File: config.mk
export PLATFORM = ihp-sg13g2
export DESIGN_NAME = cpu_test_monitor
export DESIGN_NICKNAME = d
export VERILOG_FILES = /design/src/rtl/cpu_test_monitor.sv
export SDC_FILE = /design/constraint.sdc
export NUM_CORES = 1
export LEC_CHECK = 0
export ABC_AREA = 1
export BUFFER_PORTS_ARGS = -buffer_cell sg13g2_buf_4
export CORE_MARGIN = 20
export CORE_UTILIZATION = 47
export DETAILED_ROUTE_END_ITERATION = 7
export PLACE_DENSITY_LB_ADDON = 0.2
export SYNTH_ARGS = -nofsm -noshare
export SYNTH_HDL_FRONTEND = slang
export SYNTH_SLANG_ARGS = --single-unit
File: constraint.sdc
create_clock -name clk -period 3 [get_ports clk]
set_input_delay 0.6 -clock clk [delete_from_list [all_inputs] [get_ports clk]]
set_output_delay 0.6 -clock clk [all_outputs]
set_load 0.1 [all_outputs]
File: src/rtl/cpu_test_monitor.sv
// cpu_test_monitor: run controller and end-of-test self-checker for the cpu/rom/ram trio.
// Holds the core in reset, runs it until a tohost store or a cycle timeout, then checks
// probe lanes against expected values and reports a sticky verdict plus run cycle count.
// Optional trace message on verdict: define CPU_TEST_MONITOR_TRACE_EN.
module cpu_test_monitor #(
  parameter int unsigned DATA_WIDTH     = 32,
  parameter int unsigned ADDR_WIDTH     = 32,
  parameter int unsigned NUM_PROBES     = 4,
  parameter logic [63:0] TOHOST_ADDR    = 64'h0000_1000,
  parameter int unsigned RESET_CYCLES   = 1,
  parameter int unsigned TIMEOUT_CYCLES = 500,
  parameter int unsigned REQUIRE_TOHOST = 0,
  localparam int unsigned IDX_W = (NUM_PROBES > 1) ? $clog2(NUM_PROBES) : 1,
  localparam int unsigned CNT_W = $clog2(TIMEOUT_CYCLES + 1)
) (
  input  logic                             clk,
  input  logic                             reset_n,
  input  logic                             mem_wr_sig,
  input  logic [ADDR_WIDTH-1:0]            mem_addr,
  input  logic [DATA_WIDTH-1:0]            mem_wr_data,
  input  logic [NUM_PROBES*DATA_WIDTH-1:0] probe_data,
  input  logic [NUM_PROBES*DATA_WIDTH-1:0] expected_data,
  input  logic [NUM_PROBES-1:0]            probe_en,
  output logic                             cpu_reset_n,
  output logic                             done,
  output logic                             pass,
  output logic [1:0]                       fail_code,
  output logic [IDX_W-1:0]                 mismatch_idx,
  output logic [CNT_W-1:0]                 cycle_count
);

  localparam int unsigned HOLD_W = $clog2(RESET_CYCLES + 1);

  localparam logic [ADDR_WIDTH-1:0] TOHOST_A     = ADDR_WIDTH'(TOHOST_ADDR);
  localparam logic [CNT_W-1:0]      TIMEOUT_LAST = CNT_W'(TIMEOUT_CYCLES - 1);
  localparam logic [CNT_W-1:0]      TIMEOUT_MAX  = CNT_W'(TIMEOUT_CYCLES);
  localparam logic [HOLD_W-1:0]     HOLD_LAST    = HOLD_W'(RESET_CYCLES);

  localparam logic [1:0] ST_HOLD  = 2'd0;
  localparam logic [1:0] ST_RUN   = 2'd1;
  localparam logic [1:0] ST_CHECK = 2'd2;
  localparam logic [1:0] ST_DONE  = 2'd3;

  // Parameter sanity: refuse to build rather than silently truncate or misbehave.
  if (NUM_PROBES < 1 || NUM_PROBES > 16) begin : g_bad_probes
    $error("cpu_test_monitor: NUM_PROBES must be in 1..16");
  end
  if (RESET_CYCLES < 1 || TIMEOUT_CYCLES < 1) begin : g_bad_cycles
    $error("cpu_test_monitor: RESET_CYCLES and TIMEOUT_CYCLES must be >= 1");
  end
  if (ADDR_WIDTH < 64) begin : g_addr_chk
    if ((TOHOST_ADDR >> ADDR_WIDTH) != 64'd0) begin : g_bad_tohost
      $error("cpu_test_monitor: TOHOST_ADDR does not fit in ADDR_WIDTH");
    end
  end

  logic [1:0]            r_state;
  logic [1:0]            w_state_next;
  logic [HOLD_W-1:0]     r_hold_cnt;
  logic                  r_cpu_reset_n;
  logic                  r_done;
  logic                  r_pass;
  logic [1:0]            r_fail_code;
  logic [IDX_W-1:0]      r_mismatch_idx;
  logic [CNT_W-1:0]      r_cycle_count;
  logic                  r_th_seen;
  logic [DATA_WIDTH-1:0] r_th_val;

  logic                  w_tohost_hit;
  logic                  w_timeout;
  logic                  w_mis_any;
  logic [IDX_W-1:0]      w_mis_idx;
  logic [1:0]            w_code;

  assign w_tohost_hit = mem_wr_sig && (mem_addr == TOHOST_A);
  // Count reaches TIMEOUT_CYCLES on this edge.
  assign w_timeout    = (r_cycle_count == TIMEOUT_LAST);

  // Next-state: HOLD -> RUN -> CHECK -> DONE; DONE only leaves through reset_n.
  always_comb begin
    w_state_next = r_state;
    unique case (r_state)
      ST_HOLD:  if (r_hold_cnt == HOLD_LAST) w_state_next = ST_RUN;
      ST_RUN:   if (w_tohost_hit || w_timeout) w_state_next = ST_CHECK;
      ST_CHECK: w_state_next = ST_DONE;
      default:  w_state_next = ST_DONE;
    endcase
  end

  // Lowest enabled lane whose observed value differs from the expected one.
  always_comb begin
    w_mis_any = 1'b0;
    w_mis_idx = '0;
    for (int i = int'(NUM_PROBES) - 1; i >= 0; i--) begin
      if (probe_en[i] &&
          (probe_data[i*DATA_WIDTH +: DATA_WIDTH] != expected_data[i*DATA_WIDTH +: DATA_WIDTH]))
      begin
        w_mis_any = 1'b1;
        w_mis_idx = IDX_W'(i);
      end
    end
  end

  // Verdict priority: missing tohost, bad tohost value, probe mismatch, pass.
  always_comb begin
    w_code = 2'd0;
    if ((REQUIRE_TOHOST != 0) && !r_th_seen) begin
      w_code = 2'd3;
    end else if (r_th_seen && (r_th_val != DATA_WIDTH'(1))) begin
      w_code = 2'd1;
    end else if (w_mis_any) begin
      w_code = 2'd2;
    end
  end

  // State register and the reset hold counter that releases the core.
  always_ff @(posedge clk) begin
    if (!reset_n) begin
      r_state       <= ST_HOLD;
      r_hold_cnt    <= '0;
      r_cpu_reset_n <= 1'b0;
    end else begin
      r_state <= w_state_next;
      if (r_state == ST_HOLD) begin
        if (r_hold_cnt == HOLD_LAST) begin
          r_cpu_reset_n <= 1'b1;
        end else begin
          r_hold_cnt <= r_hold_cnt + HOLD_W'(1);
        end
      end
    end
  end

  // RUN bookkeeping: cycle counter and tohost capture (a store wins over a same-cycle timeout).
  always_ff @(posedge clk) begin
    if (!reset_n) begin
      r_cycle_count <= '0;
      r_th_seen     <= 1'b0;
      r_th_val      <= '0;
    end else if (r_state == ST_RUN) begin
      if (r_cycle_count != TIMEOUT_MAX) begin
        r_cycle_count <= r_cycle_count + CNT_W'(1);
      end
      if (w_tohost_hit) begin
        r_th_seen <= 1'b1;
        r_th_val  <= mem_wr_data;
      end
    end
  end

  // Verdict capture in CHECK; done/pass raised one edge later and then frozen.
  always_ff @(posedge clk) begin
    if (!reset_n) begin
      r_fail_code    <= 2'd0;
      r_mismatch_idx <= '0;
      r_done         <= 1'b0;
      r_pass         <= 1'b0;
    end else if (r_state == ST_CHECK) begin
      r_fail_code    <= w_code;
      r_mismatch_idx <= w_mis_idx;
    end else if ((r_state == ST_DONE) && !r_done) begin
      r_done <= 1'b1;
      r_pass <= (r_fail_code == 2'd0);
    end
  end

`ifdef CPU_TEST_MONITOR_TRACE_EN
  logic [DATA_WIDTH-1:0] r_trace_exp;
  logic [DATA_WIDTH-1:0] r_trace_got;

  // Keep the values behind a failure so the message can quote them.
  always_ff @(posedge clk) begin
    if (!reset_n) begin
      r_trace_exp <= '0;
      r_trace_got <= '0;
    end else if (r_state == ST_CHECK) begin
      if (w_code == 2'd1) begin
        r_trace_exp <= DATA_WIDTH'(1);
        r_trace_got <= r_th_val;
      end else begin
        r_trace_exp <= expected_data[w_mis_idx*DATA_WIDTH +: DATA_WIDTH];
        r_trace_got <= probe_data[w_mis_idx*DATA_WIDTH +: DATA_WIDTH];
      end
    end
  end

  // One message per run, on the first DONE cycle.
  always_ff @(posedge clk) begin
    if (reset_n && (r_state == ST_DONE) && !r_done) begin
      if (r_fail_code == 2'd0) begin
        $display("cpu: pass %0d cycles", r_cycle_count);
      end else begin
        $display("cpu: fail code %0d lane %0d expected %0d got %0d",
                 r_fail_code, r_mismatch_idx, r_trace_exp, r_trace_got);
      end
    end
  end
`else
  // Default build: no trace output, verdict logic unchanged.
`endif

  assign cpu_reset_n  = r_cpu_reset_n;
  assign done         = r_done;
  assign pass         = r_pass;
  assign fail_code    = r_fail_code;
  assign mismatch_idx = r_mismatch_idx;
  assign cycle_count  = r_cycle_count;

endmodule

==> reports/results.md, run 1 <==
| Parameter | This run | Unit |
| --- | --- | --- |
| Outcome | finished, final reports clean | - |
| Arrival time at the worst endpoint | 1.90 | ns |
| Mean instance size in the synthesized netlist | 13.0 | sq um |
| Largest net degree at the start of global routing | 9 | - |
| Gate family responsible for the most delay along the worst path | simple AND/OR/NAND/NOR gates | - |
| Commonest non-fill, non-tap cells in the layout | buf_4, xnor2_1, nand2_1 | - |
| Tightest hold margin | 0.294 | ns |
| Net load switching power | 0.366 | mW |
| Post-CTS Setup Repair Bufs | 0 | - |
| Area of the mapped netlist | 7440 | sq um |
| Signed area change from the synthesized netlist to the final layout | 73.2 | % |
| Kind of capture point of the worst setup path | register | - |
| Static leakage | 270 | nW |
| Initial antenna violation count | 0 | - |
| WL/cell | 29.1 | um |
| Die area | 27500 | sq um |
| Horizontal die dimension | 166 | um |
| Resized cells post-CTS | 0 | - |
| Fin worst setup slack | 1.21 | ns |
| Final hold violations | 0 | - |
| Skew-Pair Late Insertion Delay | 0.23 | ns |
| Worst rel slew slack | 90.8 | % |
| Effective utilization at floorplan | 49.1 | % |
| Slew at the pin closest to its max-slew limit | 0.230 | ns |
| Antenna-violating nets left | 0 | - |
| Most frequent cell on the critical path | buf_1 | - |
| Number of global-route vias before repair | 4936 | - |
| Weighted congestion at the end of routability-driven global placement | 0.709 | - |
| Internal power contribution | 1.38 | mW |
| CP Class | input port to register | - |
| Instance count on the critical path | 11 | - |
| Site row count | 32 | - |
| Total iterations of the first detailed-routing run | 4 | - |
| Top fanout value on the critical path | 8 | - |
| Predominant post-synthesis flop cell | dfrbpq_1 | - |
| Reg power frac | 55.9 | % |
| Number of cells on the worst reg-to-reg path | 13 | - |
| Kind of path behind the tightest hold check | register to register | - |
| Number of vias per cell | 4.97 | - |
| Net count of the finished layout | 1308 | - |
| Post-synthesis cell count | 573 | - |
| Clock-pin slew reported for the worst setup and hold paths after clock tree synthesis | 0.05 | ns |
| Peak VDD IR | 0.00267 | V |
| Most common cell after layout, fill and taps aside | buf_4 | - |
| Required time of the critical path | 3.10 | ns |
| Count of inserted tapcells | 0 | - |
| Clock group share of total power | 15.3 | % |
| Clock tree buffer depth | 2 | - |
| Global-route wire length before repair | 40800 | um |
| Slowest-stage cell, CP | nor4_1 | - |
| Unrepaired setup endpoints after global routing | false | - |
| Post-layout instance area | 12900 | sq um |
| Switching part of the total | 21.0 | % |
| Biggest cell delay along the critical path | 0.23 | ns |
| Endpoints failing setup | 0 | - |
| Max-fanout violation count | 0 | - |
| Cells on Worst Hold Path | 2 | - |
| Share of power burned in combinational logic | 28.8 | % |
| Number of hold buffers added after cts | 0 | - |
| Hpwl dp | 26300 | um |
| Number of clock sinks seen by CTS | 52 | - |
| Final critical-path required period | 1.79 | ns |
| Count of vias placed by the detailed router | 4889 | - |
| Die Height | 166 | um |
| FF+latch count, synth | 52 | - |
| Count of antenna diodes in the layout | 0 | - |
| Final TNS setup | 0 | ns |
| Max H-tree Level | 3 | - |
| PnR Total Power | 1.74 | mW |
| Drt drc | 0 | - |
| Biggest area contributors in the synthesized netlist | dfrbpq_1, xnor2_1, nand2_1 | - |
| Proportion of synthesized chip area in sequential cells | 34.2 | % |
| GRT Overall Usage | 13.7 | % |
| Final period util | 59.7 | % |
| Pre-CTS setup slack | 1.01 | ns |
| Root Buffer Master | buf_4 | - |
| Total of warnings raised by yosys | 1 | - |
| Placed Instance Area | 12700 | sq um |
| Maxcap violations | 0 | - |
| Core area | 15200 | sq um |
| Congestion Overflow GR | 0 | - |
| Number of buffer cells added on primary ports | 342 | - |
| Worst setup SP type | input port | - |
| Crit-path cells | buf_4 -> nor4_1 -> nand3_1 -> nor2_1 -> nand2_1 -> nor2_2 -> inv_2 -> buf_1 -> buf_1 -> buf_1 -> a21oi_1 | - |
| 1st-iter DRT viols | 274 | - |
| Top-area cell type share of the netlist area | 34.2 | % |
| Power per Cell Area | 135 | nW/um^2 |
| Fraction of layout cells with a size suffix above 1 | 37.1 | % |
| Inserted Clock Buffers | 9 | - |
| Highest achievable clock rate | 0.558 | GHz |
| Final Skew | 0.00475 | ns |
| Buffering stage count on the worst path with inverters included | 5 | - |
| TritonCTS clock tree | built | - |
| Netlist cell types | 28 | - |
| Biggest area consumer among synthesized cells | dfrbpq_1 | - |
| Ports | 343 | - |
| Aggregate routed wire length | 28600 | um |
| Number of max-slew violations in the final report | 0 | - |
==> state kept, by name, indices dropped and copies added (netlist names) <==
name	count
r_hold_cnt	1
done	1
cycle_count	9
r_th_seen	1
r_state	2
pass	1
r_th_val	32
mismatch_idx	2
cpu_reset_n	1
fail_code	2
==> synth_stat cells, drive strengths merged, types with 3 or more instances <==
cell    number
nor3         9
o21ai       36
dfrbpq      52
nor2b       15
nand2b       4
nor2        88
nand4        3
inv         63
nand2      106
nor4        13
a21oi       47
buf         12
xnor2      113
nand3        5
==> per-stage QoR <==
stage	instances	utilization (%)
detailed placement	970	84.1
global placement	970	84.1
global route	983	85.1
CTS	983	85.1
finish	983	85.1
floorplan	624	-
==> routing by layer <==
metal | share of wire (%) | routed length [um] | vias up | global-route usage [%]
Metal3 | 41 | 11800 | 141 | 19.9
Metal2 | 53 | 15300 | 2137 | 35.4
Metal4 | 5.0 | 1430 | 5 | 1.71
Metal5 | 0.32 | 91 | - | 0
Metal1 | - | - | 2606 | -
==> cell type report <==
type                       count  area (sq um)
clock buffer                   9           131
tie                           52           377
fill                         580          2260
multi-input combinational    445          4380
timing repair buffer         358          5080
sequential                    52          2550
inverter                      63           357
clock inverter                 4          21.8
==> final timing paths <==
kind,slack [ns],start,end
max reg2reg,1.74,r_state[0],cycle_count[8]
min,0.29,r_th_val[7],r_th_val[7]
min reg2reg,0.29,r_th_val[7],r_th_val[7]
max,1.21,mem_addr[10],r_th_val[1]
==> power by group through the flow <==
stage | Clock [mW] | Sequential, mW | Combinational [mW]
after floorplan | 0 | 1.03 | 0.153
final | 0.266 | 0.975 | 0.503
after detailed placement | 0 | 0.989 | 0.497
after global routing | 0.295 | 0.976 | 0.536
after CTS | 0.271 | 0.975 | 0.499
after global placement | 0 | 0.988 | 0.481
==> cell families (layout without fill, tap and decap cells) <==
logic type      count (synthesis)  after routing  share of synthesized area, %
simple gates                  248            248                          26.5
xor+xnor                      114            114                          22.2
compound gates                 83             83                          10.1
buf+inv                        75            434                          6.82
flops                          52             52                          34.2
other cells                     1             52                        0.0975
==> worst register-to-register path, stage delays in order (launching register included) <==
cell and delay, ns:
dfrbpq_1 0.23, inv_4 0.04, nor2_2 0.08, inv_2 0.05, nor2_2 0.09, nand2_2 0.08
nor2_2 0.10, nand2_2 0.08, inv_4 0.04, nand2_2 0.05, nor2b_2 0.08, nand2_2 0.07
xor2_1 0.11, nor2_2 0.05
Note: power is estimated with default switching activity, not from simulation.
==> run 2: changes to the inputs <==
--- a/config.mk
+++ b/config.mk
@@ -5,10 +5,10 @@
 export SDC_FILE = /design/constraint.sdc
 export NUM_CORES = 1
 export LEC_CHECK = 0
-export ABC_AREA = 1
+export ABC_AREA = 0
 export BUFFER_PORTS_ARGS = -buffer_cell sg13g2_buf_4
 export CORE_MARGIN = 20
-export CORE_UTILIZATION = 47
+export CORE_UTILIZATION = 39
 export DETAILED_ROUTE_END_ITERATION = 7
 export PLACE_DENSITY_LB_ADDON = 0.2
 export SYNTH_ARGS = -nofsm -noshare
==> constraint.sdc (replaced) <==
create_clock -name clk -period 1.6 [get_ports clk]
set_input_delay 0.32 -clock clk [delete_from_list [all_inputs] [get_ports clk]]
set_output_delay 0.32 -clock clk [all_outputs]
set_load 0.1 [all_outputs]
==> reports/results.md, run 2 <==
| Parameter | This run | Unit |
| --- | --- | --- |
| Cells on Worst Hold Path | 2 | - |
| Final hold violations | 0 | - |
| Number of global-route vias before repair | 4583 | - |
| Root Buffer Master | buf_4 | - |
| PnR Total Power | 3.16 | mW |
| Top fanout value on the critical path | 7 | - |
| Instance count on the critical path | 8 | - |
| Top routing layer in use | Metal4 | - |
| 1st-iter DRT viols | 166 | - |
| Count of inserted tapcells | 0 | - |
| Maxcap violations | 0 | - |
| TritonCTS clock tree | built | - |
| Most frequent cell on the critical path | buf_4 | - |
| Horizontal die dimension | 175 | um |
| Fin worst setup slack | 0.272 | ns |
| Highest achievable clock rate | 0.753 | GHz |
| Register containing the most flip-flops in the final layout | r_th_val | - |
| Kind of path behind the tightest hold check | input port to register | - |
| DR WL Metal4 | 819 | um |
| List of most frequent post-synthesis cells | xnor2_1, dfrbpq_1, and2_1, nand4_1, mux2_1 | - |
| Number of placed cells counting well taps | 803 | - |
| Ports | 343 | - |
| GRT Overall Usage | 12.7 | % |
| Slowest-stage cell, CP | nor4_2 | - |
| Signed area change from the synthesized netlist to the final layout | 76.3 | % |
| Number of hold buffers added after cts | 0 | - |
| Initial antenna violation count | 0 | - |
| Peak VDD IR | 0.00352 | V |
| Global-route wire length before repair | 40500 | um |
| Effective utilization at floorplan | 41.1 | % |
| Biggest area consumer among synthesized cells | dfrbpq_1 | - |
| Routed Metal3 length | 12700 | um |
| Power per Cell Area | 253 | nW/um^2 |
| Final TNS setup | 0 | ns |
| Count of vias placed by the detailed router | 4170 | - |
| Required time of the critical path | 1.71 | ns |
| Buffering stage count on the worst path with inverters included | 2 | - |
| Final period util | 83.0 | % |
| Worst rel slew slack | 91.3 | % |
| Final critical-path required period | 1.33 | ns |
| CP Class | input port to register | - |
| Number of clock sinks seen by CTS | 52 | - |
| Clock-pin slew reported for the worst setup and hold paths after clock tree synthesis | 0.05 | ns |
| Largest net degree at the start of global routing | 9 | - |
| Number of max-slew violations in the final report | 0 | - |
| Number of flip-flops in the largest register | 32 | - |
| Number of vias per cell | 5.11 | - |
| Site row count | 34 | - |
| Final Skew | 0.00321 | ns |
| Hpwl dp | 26700 | um |
| Fraction of layout cells with a size suffix above 1 | 45.6 | % |
| Clock tree buffer depth | 2 | - |
| Count of antenna diodes in the layout | 0 | - |
| Crit-path cells | buf_4 -> nor2b_2 -> nand4_1 -> nor4_2 -> nand2_2 -> buf_4 -> mux2_1 -> and2_1 | - |
| Number of buffer cells added on primary ports | 342 | - |
| Max-fanout violation count | 0 | - |
| Net count of the finished layout | 1141 | - |
| Unrepaired setup endpoints after global routing | false | - |
| Aggregate routed wire length | 28600 | um |
| Biggest cell delay along the critical path | 0.22 | ns |
| FF+latch count, synth | 52 | - |
| Endpoints failing setup | 0 | - |
| Die area | 30600 | sq um |
| Skew-Pair Late Insertion Delay | 0.23 | ns |
| Congestion Overflow GR | 0 | - |
| Arrival time at the worst endpoint | 1.44 | ns |
| Outcome | finished, final reports clean | - |
| Gate family responsible for the most delay along the worst path | simple AND/OR/NAND/NOR gates | - |
| Slew at the pin closest to its max-slew limit | 0.217 | ns |
| Area of the mapped netlist | 7090 | sq um |
| Die Height | 175 | um |
| Worst setup SP type | input port | - |
| Biggest area contributors in the synthesized netlist | dfrbpq_1, xnor2_1, mux2_1 | - |
| Inserted Clock Buffers | 9 | - |
| Proportion of synthesized chip area in sequential cells | 35.9 | % |
| Mean instance size in the synthesized netlist | 17.5 | sq um |
| Static leakage | 422 | nW |
| Number of cells on the worst reg-to-reg path | 6 | - |
| Post-synthesis cell count | 406 | - |
| Core area | 17300 | sq um |
| DRT Metal2 WL | 15200 | um |
| Total iterations of the first detailed-routing run | 5 | - |
| Kind of capture point of the worst setup path | register | - |
| Netlist cell types | 30 | - |
| Pre-CTS setup slack | 0.0446 | ns |
| Post-CTS Setup Repair Bufs | 0 | - |
| Number of cells in the finished layout apart from fillers | 816 | - |
| Most common cell after layout, fill and taps aside | buf_4 | - |
| Weighted congestion at the end of routability-driven global placement | 0.750 | - |
| Resized cells post-CTS | 0 | - |
| Top-area cell type share of the netlist area | 35.9 | % |
| Drt drc | 0 | - |
| Total of warnings raised by yosys | 1 | - |
| Predominant post-synthesis flop cell | dfrbpq_1 | - |
| Commonest non-fill, non-tap cells in the layout | buf_4, xnor2_1, dfrbpq_1, tiehi | - |
| Library cell with the highest instance count after synthesis | xnor2_1 | - |
| WL/cell | 35.1 | um |
| Antenna-violating nets left | 0 | - |
| Max H-tree Level | 3 | - |
run 2: cell count changes in the layout (fill, tap and decap cells not counted), sizes merged, moves of 11 or more:
cell   delta
nor2b    -11
a21oi    -37
o21ai    -31
xnor2    +21
nor4     +11
and2     +35
nor2     -71
inv      -52
mux2     +33
nand4    +33
nand2    -99
run 2: kinds of logic after synthesis:
group | count (synthesis) | share of synthesized area [%]
multiplexers | 33 | 8.44
AND/OR/NAND/NOR | 147 | 21.6
other | 1 | 0.102
AO/OA/AOI/OAI | 16 | 2.10
flip-flops | 52 | 35.9
XOR/XNOR | 136 | 27.8
buffers and inverters | 21 | 3.94
run 2: final timing paths:
path	endpoint	slack [ns]	from
worst min register to register	mismatch_idx[0]	0.31	mismatch_idx[0]
worst max-delay path	r_th_val[23]	0.27	mem_wr_sig
worst min-delay path	r_th_val[5]	0.26	reset_n
worst max register to register	cycle_count[8]	0.37	r_state[0]
run 2: report_power, final:
group          switching [mW]  internal, mW  total [mW]
sequential             0.0246          1.80        1.82
clock                   0.276         0.215       0.491
combinational           0.311         0.538       0.849
run 2: layout make-up:
cell class / instances / area [sq um]
timing repair buffer: 356 / 5110
fill: 763 / 4770
multi-input combinational: 332 / 4260
sequential: 52 / 2550
tie: 52 / 377
clock buffer: 9 / 131
inverter: 11 / 59.9
clock inverter: 4 / 21.8
run 2: worst register-to-register path: stages, from the launching register on:
cell	delay, ns
dfrbpq_1	0.24
nor2b_2	0.17
nand4_1	0.22
nor3_2	0.17
nand3_1	0.13
xnor2_1	0.09
and2_1	0.09
run 2: through the flow:
| stage | hold WS [ns] | utilization (%) | area [sq um] |
|---|---|---|---|
| finish | 0.257 | 72.4 | 12500 |
| CTS | 0.247 | 72.4 | 12500 |
| global route | 0.239 | 72.4 | 12500 |
| global placement | 0.288 | 71.5 | 12300 |
| detailed placement | 0.284 | 71.5 | 12300 |
| floorplan | 0.267 | - | 7460 |
run 2: routing by layer:
metal | track usage, % | vias to the layer above
Metal1 | - | 2206
Metal3 | 19.8 | 90
Metal5 | 0 | -
Metal4 | 0.485 | 0
Metal2 | 31.8 | 1874
